### src/rtl/sequence_generator_if.sv
// Request/serial-output bundle for sequence_generator; master drives the request, slave returns the bit stream.
interface sequence_generator_if;
  logic       start;
  logic [7:0] pattern;
  logic [3:0] len;
  logic [3:0] reps;
  logic       dout;
  logic       dout_valid;
  logic       busy;
  logic       done;

  modport master (
    output start, pattern, len, reps,
    input  dout, dout_valid, busy, done
  );

  modport slave (
    input  start, pattern, len, reps,
    output dout, dout_valid, busy, done
  );
endinterface

### src/rtl/sequence_generator.sv
// Serialises an up-to-8-bit pattern MSB-first, reps+1 times with GAP_CYCLES idle cycles between repetitions.
// Latency 1 cycle from accepted start to first bit; start is dropped (not queued) while busy.
module sequence_generator #(
  parameter int GAP_CYCLES = 2
) (
  input  logic                 clk,
  input  logic                 rst,
  sequence_generator_if.slave  sif
);

  typedef enum logic [1:0] {IDLE, SEND, GAP, DONE} state_t;

  localparam logic [3:0] GAP_M1 = (GAP_CYCLES == 0) ? 4'd0 : 4'(GAP_CYCLES - 1);

  state_t     state_q, state_nxt;
  logic [7:0] pat_q, pat_nxt;
  logic [2:0] lm1_q, lm1_nxt;
  logic [2:0] bit_q, bit_nxt;
  logic [3:0] rep_q, rep_nxt;
  logic [3:0] gap_q, gap_nxt;
  logic [3:0] len_eff;
  logic       dout_d, vld_d, busy_d, done_d;

  assign len_eff = (sif.len == 4'd0 || sif.len > 4'd8) ? 4'd8 : sif.len;

  always_ff @(posedge clk) begin
    if (rst) begin
      state_q        <= IDLE;
      pat_q          <= '0;
      lm1_q          <= '0;
      bit_q          <= '0;
      rep_q          <= '0;
      gap_q          <= '0;
      sif.dout       <= 1'b0;
      sif.dout_valid <= 1'b0;
      sif.busy       <= 1'b0;
      sif.done       <= 1'b0;
    end else begin
      state_q        <= state_nxt;
      pat_q          <= pat_nxt;
      lm1_q          <= lm1_nxt;
      bit_q          <= bit_nxt;
      rep_q          <= rep_nxt;
      gap_q          <= gap_nxt;
      sif.dout       <= dout_d;
      sif.dout_valid <= vld_d;
      sif.busy       <= busy_d;
      sif.done       <= done_d;
    end
  end

  always_comb begin
    state_nxt = state_q;
    pat_nxt   = pat_q;
    lm1_nxt   = lm1_q;
    bit_nxt   = bit_q;
    rep_nxt   = rep_q;
    gap_nxt   = gap_q;
    case (state_q)
      IDLE: begin
        if (sif.start) begin
          pat_nxt   = sif.pattern;
          lm1_nxt   = 3'(len_eff - 4'd1);
          bit_nxt   = 3'(len_eff - 4'd1);
          rep_nxt   = sif.reps;
          state_nxt = SEND;
        end
      end
      SEND: begin
        if (bit_q != 3'd0) begin
          bit_nxt = bit_q - 3'd1;
        end else if (rep_q == 4'd0) begin
          state_nxt = DONE;
        end else begin
          rep_nxt = rep_q - 4'd1;
          // With no gap the next repetition starts on the very next cycle.
          if (GAP_CYCLES == 0) begin
            bit_nxt = lm1_q;
          end else begin
            gap_nxt   = GAP_M1;
            state_nxt = GAP;
          end
        end
      end
      GAP: begin
        if (gap_q == 4'd0) begin
          bit_nxt   = lm1_q;
          state_nxt = SEND;
        end else begin
          gap_nxt = gap_q - 4'd1;
        end
      end
      DONE: state_nxt = IDLE;
      default: state_nxt = IDLE;
    endcase
  end

  // Outputs are decoded from the next state and then registered, so they line up with the state.
  always_comb begin
    dout_d = 1'b0;
    vld_d  = 1'b0;
    busy_d = (state_nxt != IDLE);
    done_d = (state_nxt == DONE);
    if (state_nxt == SEND) begin
      dout_d = pat_nxt[bit_nxt];
      vld_d  = 1'b1;
    end
  end

endmodule

### src/flat_wrapper.sv
// flat-port wrapper written by rule: the top's interface ports become plain ports
module sequence_generator_flat 
#(
  parameter int GAP_CYCLES = 2
)
  (clk, rst, sif_start, sif_pattern, sif_len, sif_reps, sif_dout, sif_dout_valid, sif_busy, sif_done);
  sequence_generator_if sif_i ();
  input  logic clk;
  input  logic rst;
  input wire logic [$bits(sif_i.start)-1:0] sif_start;
  input wire logic [$bits(sif_i.pattern)-1:0] sif_pattern;
  input wire logic [$bits(sif_i.len)-1:0] sif_len;
  input wire logic [$bits(sif_i.reps)-1:0] sif_reps;
  output wire logic [$bits(sif_i.dout)-1:0] sif_dout;
  output wire logic [$bits(sif_i.dout_valid)-1:0] sif_dout_valid;
  output wire logic [$bits(sif_i.busy)-1:0] sif_busy;
  output wire logic [$bits(sif_i.done)-1:0] sif_done;
  assign sif_i.start = sif_start;
  assign sif_i.pattern = sif_pattern;
  assign sif_i.len = sif_len;
  assign sif_i.reps = sif_reps;
  assign sif_dout = sif_i.dout;
  assign sif_dout_valid = sif_i.dout_valid;
  assign sif_busy = sif_i.busy;
  assign sif_done = sif_i.done;
  sequence_generator #(.GAP_CYCLES(GAP_CYCLES)) u_core (.clk(clk), .rst(rst), .sif(sif_i));
endmodule
### config.mk
export PLATFORM = ihp-sg13g2
export DESIGN_NAME = sequence_generator_flat
export DESIGN_NICKNAME = d
export VERILOG_FILES = /design/src/rtl/sequence_generator_if.sv /design/src/rtl/sequence_generator.sv /design/src/flat_wrapper.sv
export SDC_FILE = /design/constraint.sdc
export NUM_CORES = 1
export LEC_CHECK = 0
export BUFFER_PORTS_ARGS = -buffer_cell sg13g2_buf_2
export CAP_MARGIN = 20
export CORE_UTILIZATION = 35
export CTS_CLUSTER_SIZE = 7
export DETAILED_ROUTE_END_ITERATION = 8
export PLACE_DENSITY = 0.61
export SYNTH_ARGS = -nofsm -noshare
export SYNTH_HDL_FRONTEND = slang
export SYNTH_SLANG_ARGS = --single-unit
### constraint.sdc
create_clock -name clk -period 3.1 [get_ports clk]
set_input_delay 0.155 -clock clk [delete_from_list [all_inputs] [get_ports clk]]
set_output_delay 0.155 -clock clk [all_outputs]
set_load 0.05 [all_outputs]
Yosys cells after proc, flatten, opt, wreduce, memory -nomap -nowiden
Cells that the tools add are included.
{ "op_classes": {"n_reduce_logical": 13, "mux": 23, "bitwise": 1, "n_eq_ne": 9, "add_sub_neg": 4, "magnitude_cmp": 2} }
{ "ops": {"columns": ["op", "n"], "rows": [
  ["2-to-1 mux 4 bit", 6],
  ["2-to-1 mux 8 bit", 2],
  ["one-hot mux 4 bit (2 select lines)", 2],
  ["logical NOT 4 bit", 3],
  ["2-to-1 mux 3 bit", 4],
  ["one-hot mux 3 bit (3 select lines)", 1],
  ["inequality test 2 bit, second input constant", 4],
  ["one-hot mux 2 bit (4 select lines)", 1],
  ["AND reduction 4 bit", 2],
  ["subtractor 4 x 1 -> 4 bit, second input constant", 2],
  ["equality test 2 bit, second input constant", 3],
  ["2-to-1 mux 2 bit", 3],
  ["nonzero test 2 bit", 3],
  ["subtractor 3 x 1 -> 3 bit, second input constant", 2],
  ["equality test 2 x 1 -> 1 bit, second input constant", 2],
  ["greater-than comparator 4 bit, second input constant", 1],
  ["less-than comparator 3 x 4 -> 1 bit, second input constant", 1],
  ["binary-select mux 1 bit (select 3 bit)", 1],
  ["2-to-1 mux 1 bit", 3],
  ["nonzero test 3 bit", 1],
  ["logical NOT 2 bit", 1],
  ["AND reduction 2 bit", 1],
  ["OR reduction 2 bit", 1],
  ["logical OR 1 bit", 1],
  ["inverter 1 bit", 1]
]} }
{ "totals": {"regBits": 28, "inputBits": 19, "output_inout_bits": 4, "wordCells": 62} }

Logic depth before layout (Yosys ltp)
{ "logic_depth": {"word_depth": 8, "ltp_mapped": 9, "mapped_depth_nobuf": 7} }

Worst setup path before layout
Ideal clock, no wire load.
{ "synth_timing": {"kind": "register -> register", "start": "reg u_core.gap_q[1]", "end": "reg u_core.sif.dout (netlist name)", "setup_slack_ns": 1.828, "arrival_time_ns": 1.156, "period_less_slack_ns": 1.272, "path_buffers": 1, "path_stages_with_launch": 9, "required_ns": 2.983, "setup_ns": 0.117, "path_cell_list": "dfrbpq_1 -> or4_1 -> and2_1 -> o21ai_1 -> nand4_1 -> buf_4 -> mux4_1 -> mux4_1 -> and2_1"} }
{ "synth_between": {"elab_chain_cells": 6, "elab_cells_between_ends": 10, "classes_between": "eq/ne (1); mux (6); bitwise (1); reduce/logical (2)"} }
{ "synth_lines": {"columns": ["element", "line_no", "text"], "rows": [
  ["start: declaration", "sequence_generator.sv:20", "logic [3:0] gap_q, gap_nxt;"],
  ["start signal: assignment", "sequence_generator.sv:44", "gap_q <= gap_nxt;"],
  ["logical NOT 4 bit *", "sequence_generator.sv:86", "if (gap_q == 4'd0) begin"],
  ["parallel branches: the longest is 5 deep, another holds 2-to-1 mux 3 bit", null, null]
]} }
Mark *: on every way between the ends. The select of a mux whose other input is x is not followed.
A chain may end at the register's enable or synchronous reset.

Final worst setup path
{ "layout_timing": {"start": "reg u_core.gap_q[0]", "end": "reg u_core.sif.dout (netlist name)"} }
{ "layout_between": {"elab_chain_cells": 6, "elab_cells_between_ends": 10, "classes_between": "eq/ne (1); mux (6); bitwise (1); reduce/logical (2)"} }
{ "layout_lines": {"columns": ["element", "line_no"], "rows": [
  ["logical NOT 4 bit *", "sequence_generator.sv:86"],
  ["parallel branches: the longest is 5 deep, another holds 2-to-1 mux 3 bit", null]
]} }
Marked as above.

==> results by group <==
Status
  – Status: completed

Clock network
  – Post-cts gate resize count: 0
  – Setup bufs post-CTS: 0
  – Clk slew on worst S/H paths: approximately 0.050 ns
  – Clock latency on the worst-skew pair: 0.20 ns
  – CTS tree: built
  – CTS HTree Levels: 2
  – Clock Tree Root: buf_4
  – Num CTS Buffers: 5
  – Hold_buf cts: 0
  – Max clock buf depth: 2
  – CTS sink cnt: 28

Detailed routing
  – Metal3 WL: between 2000 and 2500 um
  – Final ANT Viol Nets: 0
  – Vias per inst: 5.561
  – Vias post-DR: 1179
  – Drt pass-1 iters: 4
  – Metal4 routed wirelength: ~48 um
  – Wl on Metal2: 2361 um
  – Final WL: 4446 um
  – Initial drt markers: 46
  – DR WL/cell: 20.97 um
  – Remaining DRCs: 0

STA
  – Clock skew: approximately 0.0065 ns
  – Max_slew headroom: 0.8679
  – Fmax: 659.4 MHz
  – Fin crit share: 0.4892
  – Final setup viols: 0
  – Final hold vios: 0
  – Max-fanout violation count: 0
  – Slew Viols, Final: 0
  – RSZ-0062 raised after global routing: false
  – Slew @ Worst Pin: 0.3314 ns
  – Total negative slack: 0 ns
  – Fin crit period: 1.516 ns

Final layout
  – Share of post-route cells with drive strength above 1: 0.1557
  – Final Util: 0.4130
  – Post-layout net count: 233
  – P&R area growth vs syn: 15.30%
  – Commonest cells after routing, fill and taps aside: nand2_1, dfrbpq_1, tiehi
  – Commonest non-fill, non-tap cell in the layout: nand2_1
  – Diode count: 0

Critical path
  – Crit path arrival time: about 1.6 ns
  – Worst path max stage delay: 0.32 ns
  – CP max-delay cell: nand4_1
  – WP data required: 3.19 ns
  – Startpoint types: register
  – Critical Path Fanout Max: 7
  – CP Class: reg2reg
  – Worst Setup End Kind: register
  – Critical path, cell by cell: or4_1 > and2_1 > o21ai_1 > nand4_1 > mux4_1 > mux4_1 > and2_1

Floorplan
  – IO Pins: 23
  – Well Taps: 0
  – Starting Density: 0.3582
  – CORE AREA: 0.007679 mm2
  – Die H: 123.7 um
  – Horiz. Die Dim: 123.7 um
  – Full die area: 0.01529 mm2
  – Rows: 23

Logic synthesis
  – Synthesis Warnings: 1
  – Post-synthesis cell area: 0.002751 mm2
  – Post-synth top area share: 0.4987
  – Mapped Cells: between 150 and 200
  – Seq/Total Area, Yosys: 0.4987
  – Post-synthesis register bit count: 28
  – Synth area leaders: dfrbpq_1, nand2_1, mux4_1, a21oi_1, nor2_1
  – Distinct cells, synth: 32
  – Synth area leader: dfrbpq_1
  – Synthesized area per cell: 17.30 um2

Pwr
  – Sw Share: 0.2354
  – Combinational share of power: 0.248
  – Leakage power: 288.4 nW
  – Pwr Density: about 300 mW/mm2
  – Clock power frac: 0.142
  – Total power: 952.5 uW
  – VDD IR max: between 2 and 3 mV
  – Net Sw Power: roughly 220 uW
  – Power Internal: 728.0 uW
  – Sequential power share: 0.610

Global route
  – GRT Total Usage: 0.04300
  – Initial antenna violation count: 0
  – Largest net degree at the start of global routing: 9
  – First-pass GRT wire length: around 7400 um
  – Vias in the first global route: 1265
  – Global route total overflow: 0

Run
  – Max_cap viols: 0

Min path
  – Worst min-delay path class: in2reg

Placed design
  – GP Congestion: 0.4699
  – PortBufs: 22
  – Dpl hpwl: about 3600 um
-- cells by family (layout without fill, tap and decap cells) --
logic type | after synthesis | count (layout) | synth area share
AND/OR/NAND/NOR | 71 | 71 | 0.2183
AO/OA/AOI/OAI | 37 | 37 | 0.1372
flip-flops | 28 | 28 | 0.4987
buffers and inverters | 12 | 38 | 0.04354
multiplexers | 8 | 8 | 0.08905
XOR/XNOR | 2 | 2 | 0.01055
other | 1 | 28 | 0.002639
-- cell type report --
class | count | area [um2]
multi-input combinational | 118 | 1252
sequential | 28 | 1372
tie | 28 | 203.2
fill | 501 | 4507
inverter | 4 | 21.77
timing repair buffer | 29 | 250.4
clock buffer | 5 | 72.58
-- through the flow --
| stage | instances | worst slack [ns] | hold slack, ns | area [um2] |
|---|---|---|---|---|
| CTS | 212 | 1.551 | 0.06936 | 3172 |
| detailed placement | 207 | 1.574 | 0.2874 | 3099 |
| finish | 212 | 1.584 | 0.07833 | 3172 |
| floorplan | 186 | 1.828 | 0.2607 | 2947 |
| global placement | 207 | 1.650 | 0.2834 | 3099 |
| global route | 212 | 1.465 | 0.06950 | 3172 |
-- routing by layer --
metal | share of wire | track usage | up-vias
Metal5 | 0 | 0 | -
Metal4 | 0.011 | 0 | 0
Metal2 | 0.53 | 0.1046 | 511
Metal1 | - | - | 660
Metal3 | 0.46 | 0.07159 | 8
-- cell usage after synthesis (all sizes together) --
master,count
nor4,1
inv,4
a21oi,16
mux4,5
nand2b,4
nor2b,4
or3,2
or4,1
a22oi,3
nor2,15
nand2,30
nand3,1
nor3,6
a21o,2
or2,3
xor2,1
dfrbpq,28
a221oi,5
xnor2,1
mux2,3
nand4,1
and2,3
tiehi,1
o21ai,11
buf,8
-- final timing paths --
path,from,to,slack [ns],depth (start not counted)
worst max-delay path,u_core.gap_q[0],u_core.sif.dout,1.58,7
worst max register to register,u_core.gap_q[0],u_core.sif.dout,1.58,7
worst min register to register,u_core.pat_q[7],u_core.pat_q[7],0.30,2
worst min-delay path,rst,u_core.pat_q[3],0.08,2
-- power groups by stage --
stage | clock network (mW) | logic (mW) | registers (mW)
2_1_floorplan | 0 | 0.192 | 0.593
3_3_place_gp | 0 | 0.234 | 0.588
3_5_place_dp | 0 | 0.237 | 0.588
4_1_cts | 0.142 | 0.238 | 0.581
5_1_grt | 0.158 | 0.263 | 0.584
6_report | 0.135 | 0.236 | 0.581
-- worst max-delay path: cells and delay by family, from the launching register on --
kind,cells,cell delay [ns]
flip-flops,1,0.23
AND/OR/NAND/NOR,4,0.71
AO/OA/AOI/OAI,1,0.10
multiplexers,2,0.37
-- registers in the layout, indices dropped and copies added, names as in the netlist --
| register | cells |
|---|---|
| u_core.pat_q | 8 |
| u_core.gap_q | 4 |
| u_core.rep_q | 4 |
| u_core.bit_q | 3 |
| u_core.lm1_q | 3 |
| u_core.state_q | 2 |
| u_core.sif.busy | 1 |
| u_core.sif.done | 1 |
| u_core.sif.dout | 1 |
| u_core.sif.dout_valid | 1 |
No activity file was read; power rests on OpenSTA's default activity.
